--- src/rtl/pulse_train_ctrl.sv ---
// Programmable pulse-train sequencer: `count` pulses, each `width` cycles high in a `period`-cycle slot.
// Optional macro PTC_CONTINUOUS_EN adds a `cont` input that repeats the train until abort.
module pulse_train_ctrl #(
    parameter int CNT_W = 16,
    parameter int NUM_W = 8
) (
    input  logic             clk,
    input  logic             rst,
    input  logic             start,
    input  logic             abort,
`ifdef PTC_CONTINUOUS_EN
    input  logic             cont,
`endif
    input  logic [CNT_W-1:0] period,
    input  logic [CNT_W-1:0] width,
    input  logic [NUM_W-1:0] count,
    output logic             busy,
    output logic             done,
    output logic             err,
    output logic             pulse_out,
    output logic [NUM_W-1:0] pulse_idx
);

    localparam logic [1:0] IDLE = 2'd0;
    localparam logic [1:0] HIGH = 2'd1;
    localparam logic [1:0] LOW  = 2'd2;
    localparam logic [1:0] FIN  = 2'd3;

    logic [1:0]       state_q, state_d;
    logic             start_dly_q, start_dly_d;
    logic [CNT_W-1:0] cnt_q, cnt_d;
    logic [CNT_W-1:0] period_q, period_d;
    logic [CNT_W-1:0] w_q, w_d;
    logic [NUM_W-1:0] count_q, count_d;
    logic [NUM_W-1:0] idx_q, idx_d;
    logic             cont_q, cont_d;
    logic             busy_q, busy_d;
    logic             done_q, done_d;
    logic             err_q, err_d;
    logic             pulse_q, pulse_d;
    logic             launch;
    logic             fin_err;
    logic             cont_in;

`ifdef PTC_CONTINUOUS_EN
    assign cont_in = cont;
`else
    assign cont_in = 1'b0;
`endif

    always_comb begin
        state_d     = state_q;
        cnt_d       = cnt_q;
        period_d    = period_q;
        w_d         = w_q;
        count_d     = count_q;
        idx_d       = idx_q;
        cont_d      = cont_q;
        fin_err     = 1'b0;
        start_dly_d = start;
        launch      = start & ~start_dly_q;

        case (state_q)
            IDLE: begin
                if (launch) begin
                    period_d = period;
                    count_d  = count;
                    cont_d   = cont_in;
                    cnt_d    = '0;
                    // Width is clamped so every slot keeps at least one low cycle.
                    w_d      = (width >= period) ? period - CNT_W'(1) : width;
                    if (period < CNT_W'(2) || count == '0) begin
                        state_d = FIN;
                        fin_err = 1'b1;
                    end else begin
                        idx_d   = '0;
                        state_d = (w_d != '0) ? HIGH : LOW;
                    end
                end
            end
            HIGH: begin
                if (abort) begin
                    state_d = FIN;
                    fin_err = 1'b1;
                end else begin
                    if (cnt_q == w_q - CNT_W'(1)) begin
                        state_d = LOW;
                    end
                    cnt_d = cnt_q + CNT_W'(1);
                end
            end
            LOW: begin
                if (abort) begin
                    state_d = FIN;
                    fin_err = 1'b1;
                end else if (cnt_q == period_q - CNT_W'(1)) begin
                    cnt_d = '0;
                    if (idx_q == count_q - NUM_W'(1)) begin
                        if (cont_q) begin
                            idx_d   = '0;
                            state_d = (w_q != '0) ? HIGH : LOW;
                        end else begin
                            state_d = FIN;
                        end
                    end else begin
                        idx_d   = idx_q + NUM_W'(1);
                        state_d = (w_q != '0) ? HIGH : LOW;
                    end
                end else begin
                    cnt_d = cnt_q + CNT_W'(1);
                end
            end
            default: begin
                state_d = IDLE;
            end
        endcase

        busy_d  = (state_d == HIGH) || (state_d == LOW);
        pulse_d = (state_d == HIGH);
        done_d  = (state_d == FIN);
        err_d   = fin_err;
    end

    always_ff @(posedge clk) begin
        if (rst) begin
            state_q     <= IDLE;
            start_dly_q <= 1'b0;
            cnt_q       <= '0;
            period_q    <= '0;
            w_q         <= '0;
            count_q     <= '0;
            idx_q       <= '0;
            cont_q      <= 1'b0;
            busy_q      <= 1'b0;
            done_q      <= 1'b0;
            err_q       <= 1'b0;
            pulse_q     <= 1'b0;
        end else begin
            state_q     <= state_d;
            start_dly_q <= start_dly_d;
            cnt_q       <= cnt_d;
            period_q    <= period_d;
            w_q         <= w_d;
            count_q     <= count_d;
            idx_q       <= idx_d;
            cont_q      <= cont_d;
            busy_q      <= busy_d;
            done_q      <= done_d;
            err_q       <= err_d;
            pulse_q     <= pulse_d;
        end
    end

    assign busy      = busy_q;
    assign done      = done_q;
    assign err       = err_q;
    assign pulse_out = pulse_q;
    assign pulse_idx = idx_q;

endmodule

--- config.mk ---
export PLATFORM = ihp-sg13g2
export DESIGN_NAME = pulse_train_ctrl
export DESIGN_NICKNAME = d
export VERILOG_FILES = /design/src/rtl/pulse_train_ctrl.sv
export SDC_FILE = /design/constraint.sdc
export NUM_CORES = 1
export LEC_CHECK = 0
export BUFFER_PORTS_ARGS = -buffer_cell sg13g2_buf_2
export CORE_ASPECT_RATIO = 1.25
export CORE_MARGIN = 25
export CORE_UTILIZATION = 55
export DETAILED_ROUTE_END_ITERATION = 16
export GPL_TIMING_DRIVEN = 0
export PLACE_DENSITY = 0.76
export SKIP_LAST_GASP = 1
export SLEW_MARGIN = 20
export SYNTH_ARGS = -nofsm -noshare
export SYNTH_HDL_FRONTEND = slang
export SYNTH_SLANG_ARGS = --single-unit
--- constraint.sdc ---
create_clock -name clk -period 2.1 [get_ports clk]
set_clock_uncertainty 0.2 [all_clocks]
set_input_delay 0.315 -clock clk [delete_from_list [all_inputs] [get_ports clk]]
set_output_delay 0.315 -clock clk [all_outputs]
set_load 0.02 [all_outputs]
==> Word level (Yosys, flattened, before mapping) <==
Index checks and enable logic that the tools add are counted.
Widths: inputs -> output; s select.
{ "word_totals": {"reg_bits": 71, "in_bits": 44, "output_inout_bits": 12} }
{ "classes": {"addsub": 6, "order_cmp": 2, "eq_ne": 14, "n_mux": 26, "bitwise": 2, "n_reduce_logical": 12} }
{ "op_table": {"columns": ["cell", "count"], "rows": [
  ["$mux 16", 5],
  ["$pmux 16 s3", 1],
  ["$sub 16x1->16 const B", 3],
  ["$mux 8", 5],
  ["$eq 16x16->1", 2],
  ["$reduce_bool 16->1", 2],
  ["$mux 2", 9],
  ["$add 16x1->16 const B", 1],
  ["$ge 16x16->1", 1],
  ["$lt 16x2->1 const B", 1],
  ["$pmux 8 s2", 1],
  ["$ne 2x2->1 const B", 6],
  ["$add 8x1->8 const B", 1],
  ["$eq 8x8->1", 1],
  ["$logic_not 8->1", 1],
  ["$sub 8x1->8 const B", 1],
  ["$eq 2x2->1 const B", 3],
  ["$pmux 2 s3", 1],
  ["$reduce_and 6->1", 1],
  ["$eq 2x1->1 const B", 2],
  ["$reduce_and 4->1", 1],
  ["$mux 1", 3],
  ["$reduce_bool 3->1", 1],
  ["$logic_not 2->1", 1],
  ["7 further kinds", 8]
]} }

==> Depth between registers and ports, before layout <==
Gate-level depths: netlist of run 1.
{ "logic_depth": {"word_depth": 9, "depth_mapped": 12} }

==> Least setup slack after synthesis of run 1 <==
OpenSTA, ideal clock, no wires.
{ "synth_timing": {"path_kind": "input port to flip-flop", "startpoint": "input port period[0]", "endpoint": "register w_q[7]", "setup_ps": 126, "arrival_ps": 1602, "path_slack_ps": 172, "cell_stages": 12, "path_cell_list": "buf_1 > nor2b_1 > o21ai_1 > a221oi_1 > nor4_1 > o21ai_1 > nand2_1 > buf_1 > buf_2 > mux2_1 > nand2_1 > a21oi_1"} }
{ "synth_via": {"elab_chain_cells": 2} }
{ "synth_rtl": {"columns": ["element", "line_no", "source"], "rows": [
  ["start: declaration", "14", "input logic [CNT_W-1:0] period,"],
  ["$sub 16x1->16 / $ge 16x16->1 (equally long branches)", "71", "w_d = (width >= period) ? period - CNT_W'(1) : width;"],
  ["$mux 16 *", "71", null],
  ["end signal: assignment", "143", "w_q <= w_d;"],
  ["end: declaration", "33", "logic [CNT_W-1:0] w_q, w_d;"]
]} }
Mark *: on every way between the ends. The rest lies on a longest branch, timed or not.
A chain may end at the register's enable or synchronous reset.

==> Final worst setup path of run 1 <==
{ "layout_timing": {"startpoint": "register period_q[2]", "endpoint": "register cnt_q[12]"} }
{ "layout_via": {"elab_chain_cells": 5} }
{ "layout_rtl": {"columns": ["element", "line_no", "source"], "rows": [
  ["start: declaration", "32", "logic [CNT_W-1:0] period_q, period_d;"],
  ["start signal: assignment", "142", "period_q <= period_d;"],
  ["$sub 16x1->16", "96", "end else if (cnt_q == period_q - CNT_W'(1)) begin"],
  ["$eq 16x16->1", "96", null],
  ["$mux 16", "96", null],
  ["$mux 16", "93", "if (abort) begin"],
  ["$pmux 16 s3", "63", "case (state_q)"],
  ["end signal: assignment", "141", "cnt_q <= cnt_d;"],
  ["end: declaration", "31", "logic [CNT_W-1:0] cnt_q, cnt_d;"]
]} }
Every way passes these cells. The select of a mux whose other input is x is not followed.

==> results of run 1 <==
## worst max-delay path by stage
stage,start,to,depth (start not counted)
6_report,period_q[2],cnt_q[12],14
5_1_grt,period_q[4],cnt_q[12],14
4_1_cts,period_q[5],cnt_q[4],14
3_5_place_dp,period[5],done,10
3_3_place_gp,period[5],done,10
2_1_floorplan,period[0],w_q[7],12
## layer usage
layer	GRT usage	part of all wire	up-vias
Metal1	-	-	2748
Metal4	0.00443	0.062	2
Metal5	0	0.00038	-
Metal3	0.122	0.40	239
Metal2	0.228	0.54	2440
## synth_stat cells
| master | n | area, um2 |
|---|---|---|
| nand2_1 | 100 | 726 |
| dfrbpq_1 | 71 | 3480 |
| a21oi_1 | 55 | 499 |
| nor2_1 | 50 | 363 |
| xnor2_1 | 48 | 697 |
| buf_1 | 45 | 327 |
| inv_1 | 24 | 131 |
| mux2_1 | 24 | 435 |
| nand2b_1 | 24 | 218 |
| nor2b_1 | 24 | 218 |
| nor4_1 | 24 | 261 |
| nor3_1 | 22 | 200 |
| o21ai_1 | 21 | 191 |
| nand3_1 | 20 | 181 |
| xor2_1 | 20 | 290 |
| nand4_1 | 15 | 163 |
| a221oi_1 | 12 | 174 |
| a22oi_1 | 11 | 119 |
| and2_1 | 11 | 99.8 |
| or2_1 | 9 | 81.6 |
| or4_1 | 8 | 116 |
| a21o_1 | 7 | 88.9 |
| buf_8 | 7 | 165 |
| buf_2 | 6 | 54.4 |
| nand3b_1 | 6 | 76.2 |
| or3_1 | 6 | 76.2 |
| and3_1 | 5 | 63.5 |
| and4_1 | 4 | 58.1 |
| nor4_2 | 4 | 87.1 |
| buf_4 | 3 | 43.5 |
| nor3_2 | 2 | 32.7 |
| or2_2 | 2 | 21.8 |
| a21oi_2 | 1 | 14.5 |
| nand2_2 | 1 | 10.9 |
| nor2_2 | 1 | 10.9 |
| or3_2 | 1 | 14.5 |
| tiehi | 1 | 7.26 |
## final cells by class
cell class / instances / area [um2]
Multi-Input combinational cell: 538 / 5710
Fill cell: 851 / 5350
Sequential cell: 71 / 3490
Timing Repair Buffer: 106 / 960
Clock buffer: 17 / 749
Buffer: 58 / 528
Tie cell: 71 / 515
Inverter: 24 / 131
Clock inverter: 9 / 49.0
## worst max-delay path: stages, from the launching register on
cell	delay, ns
dfrbpq_2	0.18
buf_8	0.07
nor4_2	0.19
nand3_1	0.19
buf_2	0.13
a221oi_1	0.09
a21o_1	0.12
nand4_1	0.25
nor2_2	0.14
a21oi_2	0.08
o21ai_1	0.12
buf_2	0.12
buf_8	0.08
buf_1	0.07
nor2_2	0.03
## report_power, final
part	switching [mW]	total, mW	internal, mW
logic	0.480	0.885	0.404
registers	0.0546	2.02	1.96
clock network	0.485	1.64	1.15
## metrics by stage
stage / TNS, ns / hold WS [ns]
after floorplan: 0 / 0.0855
after global placement: -2.98 / 0.104
after detailed placement: -6.09 / 0.0989
after CTS: -0.00477 / 0.00146
after global routing: -3.68 / 0.00758
final: -1.32 / 0.0111
## flip-flops by register name, indices dropped and copies added (netlist names)
signal       count
busy             1
cnt_q           16
count_q          8
done             1
err              1
period_q        16
pulse_idx        8
pulse_out        1
start_dly_q      1
state_q          2
w_q             16
## cell families after synthesis
logic type / Yosys count / share of synthesized area
buffers and inverters: 85 / 0.0735
and+or+nand+nor: 339 / 0.314
AOI/OAI and AO/OA: 107 / 0.111
xor gates and xnor gates: 68 / 0.101
other: 1 / 0.000741
DFF: 71 / 0.355
muxes: 24 / 0.0445
## placed cells by master (no fill, tap or decap), drive strengths merged, types with 5 or more instances in the layout
cell,n
nor2,51
nand3b,6
or3,7
nor4,28
tiehi,71
or4,8
inv,33
nand3,20
a221oi,12
mux2,24
dlygate4sd3,5
xnor2,48
dfrbpq,71
and2,11
a21oi,56
o21ai,21
and3,5
buf,176
a21o,7
nor3,24
nand2,101
xor2,20
a22oi,11
nand2b,24
or2,11
nor2b,24
nand4,15
## repair_timing
item                                    in CTS  in global routing
pin swaps                                    8                 31
hold endpoints to repair                     4                  1
setup buffers                               13                 24
resized for setup                            5                 30
hold buffers                                 4                  1
endpoints found under the setup margin      24                 36
==> flow_summary.toml, run 1 <==
[outcome]
status = "finished with violations"
violations = "fanout limit, setup timing"

[cells_and_area]
nets = 931
drive_gt1_frac = 0.138
antennaDiodeCount = 0
stdcell_count = 894
synthToLayoutAreaGrowth_pct = 23.8
postLayoutCoreUtil = 0.694
finalInstanceArea_um2 = 12100

[synth]
syn_inst = 695
avgSynthCellArea_um2 = 14.1
ys_warn_count = 1
yosysUniqueCellTypes = 37
synth-seq-area-share = 0.355
syn_area_um2 = 9790
ys_ff_latch = 71

[timing]
hold_viol = 0
tightest_slew_ns = 0.364
finalMaxSlewViolations = 0
fmax_mhz = 458
fin_crit_ns = 2.18
worst_slew_margin_rel = 0.855
setup_violations = 23
post-route-period-util = 1.04
setup_ws_ns = -0.0849
rsz0062_at_grt = "true"
fanout_violations = 1

[worst_hold_path]
worstHoldPathCells = 3
min_from = "count[5]"
hp-class = "in -> reg"
min_to = "count_q[5]"

[routing]
wl_metal4_mm = 1.31
routedWlPerCell_um = 23.7
vias = 5429
firstDrtPassIters = 4
drc = 0
finalWirelength_mm = 21.2
wl_metal3_mm = 8.51
routed_via_density = 6.07
ant_nets = 0
wl_metal2_mm = 11.3
drtIter0Drc = 399

[job]
drv_cap = 0

[floorplan]
die_y_um = 199
design.die.area_um2 = 33700
die_width_um = 169
fp-row-count = 39
tap-cell-count = 0
initial_core_util = 0.560
io_pins = 56
core_area_um2 = 17500

[place]
port_buffers = 45
post_dp_cell_area_um2 = 10800
place_congestion = 0.552
placedCellCount = 829
hpwlAfterDp_mm = 16.6
dp_slack_ns = -0.330

[clock_tree]
clk_latency_ns = 0.30
root_buffer = "buf_8"
cts_tree = "built"
numCtsBuffers = 17
htree_levels = 4
clock-sinks = 71
clock_path_buffers = 2
clkTransAtPathRegs_ns = 0.03

[pwr]
p_total_mw = 4.54
p_leak_nw = 405
ir_drop_mv = 10.2
power_density_nw_per_um2 = 374

[setup_path]
required_ns = 2.08
worstRegToRegCells = 14
crit_type = "reg -> reg"
critPathArrivalTime_ns = 2.16
rrSetupSlack_ns = -0.08
cp-start-kind = "flip-flop"
crit_fanout = 4
r2r-start = "period_q[2]"
r2r-end = "cnt_q[12]"
critPathCaptureType = "flip-flop"

[global_route]
first_global_vias = 5064
grt_usage = 0.0854
grt_pass1_wl_mm = 33.0
antenna_found_initial = 0
grt_max_degree = 17
grt_remaining_overflow = 0
Note: power is estimated with default switching activity, not from simulation.
==> run 2: changes to the inputs <==
--- a/config.mk
+++ b/config.mk
@@ -8,10 +8,10 @@
 export BUFFER_PORTS_ARGS = -buffer_cell sg13g2_buf_2
 export CORE_ASPECT_RATIO = 1.25
 export CORE_MARGIN = 25
-export CORE_UTILIZATION = 55
+export CORE_UTILIZATION = 50
 export DETAILED_ROUTE_END_ITERATION = 16
 export GPL_TIMING_DRIVEN = 0
-export PLACE_DENSITY = 0.76
+export PLACE_DENSITY = 0.7
 export SKIP_LAST_GASP = 1
 export SLEW_MARGIN = 20
 export SYNTH_ARGS = -nofsm -noshare
==> flow_summary.toml, run 2 (synthesized netlist as in run 1, its figures left out) <==
[outcome]
status = "finished with violations"
violations = "fanout limit, setup timing"

[clock_tree]
clk_latency_ns = 0.30
clock-sinks = 71
cts_tree = "built"
clkTransAtPathRegs_ns = 0.03
root_buffer = "buf_8"
htree_levels = 4
clock_path_buffers = 2
numCtsBuffers = 17

[global_route]
grt_remaining_overflow = 0
antenna_found_initial = 0
first_global_vias = 5213
grt_max_degree = 17
grt_pass1_wl_mm = 33.9
grt_usage = 0.0816

[setup_path]
critPathTopFamily = "simple AND/OR/NAND/NOR gates"
crit_slowest_cell = "and4_2"
max_stage_delay_ns = 0.20
critical_path_buf_inv_count = 6
r2r-start = "period_q[4]"
cp-start-kind = "flip-flop"
crit_type = "reg -> reg"
rrSetupSlack_ns = -0.02
crit_fanout = 6
required_ns = 2.09
cpMostUsedCell = "buf_2"
critPathCaptureType = "flip-flop"
worstSetupStartpoint = "period_q[4]"
critPathArrivalTime_ns = 2.11
crit_chain = "buf_8, nor4_2, buf_2, nand3_1, buf_2, a221oi_1, a21o_1, buf_1, and4_2, a21oi_2, buf_4, nor3_2, o21ai_1, buf_2, and2_1"

[timing]
finalMaxSlewViolations = 0
fanout_violations = 1
rsz0062_at_grt = "true"
worst_slew_margin_rel = 0.860
hold_viol = 0
fmax_mhz = 471
tightest_slew_ns = 0.350
setup_violations = 5
fin_crit_ns = 2.12
finalSetupTns_ns = -0.0663
post-route-period-util = 1.01
setup_ws_ns = -0.0234

[worst_hold_path]
min_from = "period[13]"
hp-class = "in -> reg"

[cells_and_area]
final_common_cell = "nand2_1"
reg_top3 = "cnt_q (16), period_q (16), w_q (16)"
antennaDiodeCount = 0
filler_cell_count = 1031
final_cell_mix = "nand2_1 (100), buf_1 (81), tiehi (71)"
nets = 929
drive_gt1_frac = 0.141
synthToLayoutAreaGrowth_pct = 24.7
stdcell_count = 892

[place]
hpwlAfterDp_mm = 17.2
port_buffers = 45
placedCellCount = 829
place_congestion = 0.527

[floorplan]
die_y_um = 206
initial_core_util = 0.508
core_area_um2 = 19300
fp-row-count = 41
die_width_um = 175
tap-cell-count = 0
io_pins = 56
design.die.area_um2 = 36200

[pwr]
p_total_mw = 4.54
power_frac_seq = 0.445
ir_drop_mv = 8.74
clkPwrFrac = 0.358
power_density_nw_per_um2 = 372
p_leak_nw = 507
switching_share = 0.224
p_int_mw = 3.53
switchingPower_mw = 1.02
combPwrFrac = 0.197

[job]
drv_cap = 0

[routing]
vias = 5392
firstDrtPassIters = 7
finalWirelength_mm = 21.9
drc = 0
routedWlPerCell_um = 24.5
ant_nets = 0
routed_via_density = 6.04
drtIter0Drc = 431
==> run 2: cell count changes in the layout (fill, tap and decap cells not counted), moves of 3 or more <==
cell and delta:
dfrbpq_2 -4, nor4_1 -3, nor2_2 +3, dlygate4sd3_1 +4, nor2_1 -3, nor4_2 +3
dfrbpq_1 +4, buf_1 -8, buf_4 +3
==> run 2: worst paths after layout <==
check / cells after the start / endpoint
setup / recovery: 15 / done
hold / removal: 3 / period_q[13]
setup reg to reg: 15 / done
hold reg to reg: 2 / count_q[7]
==> run 2: area by class of cell <==
type | instances | area [um2] | area share
Sequential cell | 71 | 3480 | 0.285
Clock buffer | 17 | 749 | 0.0614
Timing Repair Buffer | 103 | 980 | 0.0802
Multi-Input combinational cell | 538 | 5740 | 0.470
Buffer | 59 | 564 | 0.0462
Inverter | 24 | 131 | 0.0107
Clock inverter | 9 | 49.0 | 0.00401
Tie cell | 71 | 515 | 0.0422
==> run 2: stage by stage <==
stage	worst slack, ns	hold WS, ns	cell area (um2)	util
floorplan	0.172	0.0855	10300	-
global placement	-0.374	0.106	10700	0.556
detailed placement	-0.419	0.117	10800	0.563
CTS	0.00169	0.00701	11900	0.616
global route	-0.115	0.0154	12200	0.634
finish	-0.0234	0.0231	12200	0.634
==> run 2: what timing repair did <==
| item | CTS | global route |
|---|---|---|
| hold endpoints to repair | 9 | 0 |
| pin swaps | 5 | 30 |
| gates resized for setup | 5 | 32 |
| setup buffers | 7 | 23 |
| hold buffers | 9 | 0 |
| endpoints found under the setup margin | 20 | 36 |
==> run 2: power groups by stage <==
stage | Clock (mW) | Combinational, mW | Sequential (mW)
floorplan | 0 | 0.585 | 2.02
global placement | 0 | 0.754 | 2.03
detailed placement | 0 | 0.797 | 2.03
CTS | 1.66 | 0.824 | 2.02
global route | 1.72 | 0.988 | 2.03
finish | 1.63 | 0.894 | 2.02
==> run 2: metal layers <==
| layer | global-route usage | routed length, um | vias to the layer above | part of all wire |
|---|---|---|---|---|
| Metal1 | - | - | 2752 | - |
| Metal5 | 0 | 0 | - | 0 |
| Metal3 | 0.116 | 8580 | 207 | 0.39 |
| Metal2 | 0.222 | 12200 | 2433 | 0.56 |
| Metal4 | 0.00224 | 1070 | 0 | 0.049 |
==> run 2: worst register-to-register path, stage by stage (launching register included) <==
cell      delay, ns
dfrbpq_1       0.18
buf_8          0.08
nor4_2         0.13
buf_2          0.13
nand3_1        0.13
buf_2          0.12
a221oi_1       0.09
a21o_1         0.12
buf_1          0.07
and4_2         0.20
a21oi_2        0.14
buf_4          0.11
nor3_2         0.08
o21ai_1        0.07
buf_2          0.10
and2_1         0.07
==> run 3: changes to the inputs <==
--- a/config.mk
+++ b/config.mk
@@ -12,6 +12,7 @@
 export DETAILED_ROUTE_END_ITERATION = 16
 export GPL_TIMING_DRIVEN = 0
 export PLACE_DENSITY = 0.7
+export RECOVER_POWER = 50
 export SKIP_LAST_GASP = 1
 export SLEW_MARGIN = 20
 export SYNTH_ARGS = -nofsm -noshare
==> constraint.sdc (replaced) <==
create_clock -name clk -period 2.1 [get_ports clk]
set_clock_uncertainty 0.2 [all_clocks]
set_input_delay 0.315 -clock clk [delete_from_list [all_inputs] [get_ports clk]]
set_output_delay 0.315 -clock clk [all_outputs]
set_load 0.01 [all_outputs]
==> flow_summary.toml, run 3 (synthesized netlist as in run 1, its figures left out) <==
[timing]
worst_slew_margin_rel = 0.856
fmax_mhz = 471
post-route-period-util = 1.01
finalSetupTns_ns = -0.0668
hold_viol = 0
rsz0062_at_grt = "true"
tightest_slew_ns = 0.362
fin_crit_ns = 2.13
setup_ws_ns = -0.0251
finalMaxSlewViolations = 0
fanout_violations = 1
setup_violations = 4
hold_slack_ns = 0.0238

[setup_path]
required_ns = 2.08
cpMostUsedCell = "buf_2"
max_stage_delay_ns = 0.20
crit_chain = "buf_8, nor4_2, buf_2, nand3_1, buf_2, a221oi_1, a21o_1, buf_1, and4_2, a21oi_2, buf_4, nor3_2, o21ai_1, buf_2, and2_1"
critPathArrivalTime_ns = 2.11
cp-start-kind = "flip-flop"
crit_type = "reg -> reg"
worstRegToRegCells = 15
crit_fanout = 6
critPathCaptureType = "flip-flop"
crit_slowest_cell = "and4_2"

[clock_tree]
cts_tree = "built"
clock_path_buffers = 2
root_buffer = "buf_8"
numCtsBuffers = 17
clock-sinks = 71
clk_latency_ns = 0.30
htree_levels = 4
clkTransAtPathRegs_ns = 0.03

[place]
post_dp_cell_area_um2 = 10800
hpwlAfterDp_mm = 17.2
placedCellCount = 829
port_buffers = 45
place_congestion = 0.527
dp_slack_ns = -0.419

[cells_and_area]
reg_top3 = "cnt_q (16), period_q (16), w_q (16)"
antennaDiodeCount = 0
finalInstanceArea_um2 = 12200
drive_gt1_frac = 0.127
ff_latch_area_um2 = 3480
stdcell_count = 892
multiInputGateArea_um2 = 5740
filler_cell_count = 1037
final_cell_mix = "nand2_1 (100), buf_1 (94), tiehi (71)"
synthToLayoutAreaGrowth_pct = 24.5
nets = 929
final_common_cell = "nand2_1"

[floorplan]
die_width_um = 175
core_area_um2 = 19300
die_y_um = 206
fp-row-count = 41
io_pins = 56
tap-cell-count = 0
initial_core_util = 0.508
design.die.area_um2 = 36200

[routing]
finalWirelength_mm = 21.9
vias = 5406
firstDrtPassIters = 6
routed_via_density = 6.06
drc = 0
ant_nets = 0
drtIter0Drc = 414
routedWlPerCell_um = 24.6

[global_route]
antenna_found_initial = 0
first_global_vias = 5213
grt_max_degree = 17
grt_pass1_wl_mm = 33.9
grt_remaining_overflow = 0
grt_usage = 0.0816

[pwr]
ir_drop_mv = 8.74
p_leak_nw = 506
power_density_nw_per_um2 = 372

[outcome]
status = "finished with violations"
violations = "fanout limit, setup timing"

[worst_hold_path]
worstHoldPathCells = 3
hp-class = "in -> reg"

[job]
drv_cap = 0
==> run 3: cell count changes in the layout (fill, tap and decap cells not counted) <==
| cell | change |
|---|---|
| buf_1 | +13 |
| buf_2 | -13 |
==> run 3: final cells by class <==
type / instances / area share
multi-input cells: 538 / 0.471
flip-flops and latches: 71 / 0.286
repair buffers: 103 / 0.0784
clock buffers: 17 / 0.0615
plain buffers: 59 / 0.0463
tie cells: 71 / 0.0423
inverters: 24 / 0.0107
clock inverters: 9 / 0.00402
==> run 3: critical path, delay by kind of cell, from the launching register on <==
family / cells / cell delay [ns]
flip-flops: 1 / 0.18
buffers and inverters: 6 / 0.61
AO/OA/AOI/OAI: 4 / 0.42
AND/OR/NAND/NOR: 5 / 0.61
==> run 3: final timing paths <==
check         startpoint           end  slack [ns]
max reg2reg  period_q[4]          done       -0.03
min reg2reg   count_q[7]    count_q[7]        0.12
min           period[13]  period_q[13]        0.02
max          period_q[4]          done       -0.03
==> run 3: what timing repair did <==
item,CTS,global route
gates resized for setup,5,32
setup buffers,7,23
endpoints found under the setup margin,20,36
endpoints found under the hold margin,9,0
pin swaps,5,30
hold buffers,9,0
==> run 3: per-layer routing <==
metal | GRT usage | routed length, um | up-vias
Metal5 | 0 | 1 | -
Metal4 | 0.00224 | 1060 | 2
Metal3 | 0.116 | 8590 | 217
Metal2 | 0.222 | 12300 | 2438
Metal1 | - | - | 2749
==> run 3: stage by stage <==
stage	util	power (mW)
floorplan	-	2.60
global placement	0.556	2.77
detailed placement	0.563	2.82
finish	0.633	4.53
global route	0.633	4.73
CTS	0.616	4.49
==> run 3: power by group <==
group	switching, mW	internal, mW
logic	0.478	0.408
clock network	0.475	1.15
registers	0.0577	1.96
total	1.01	3.52
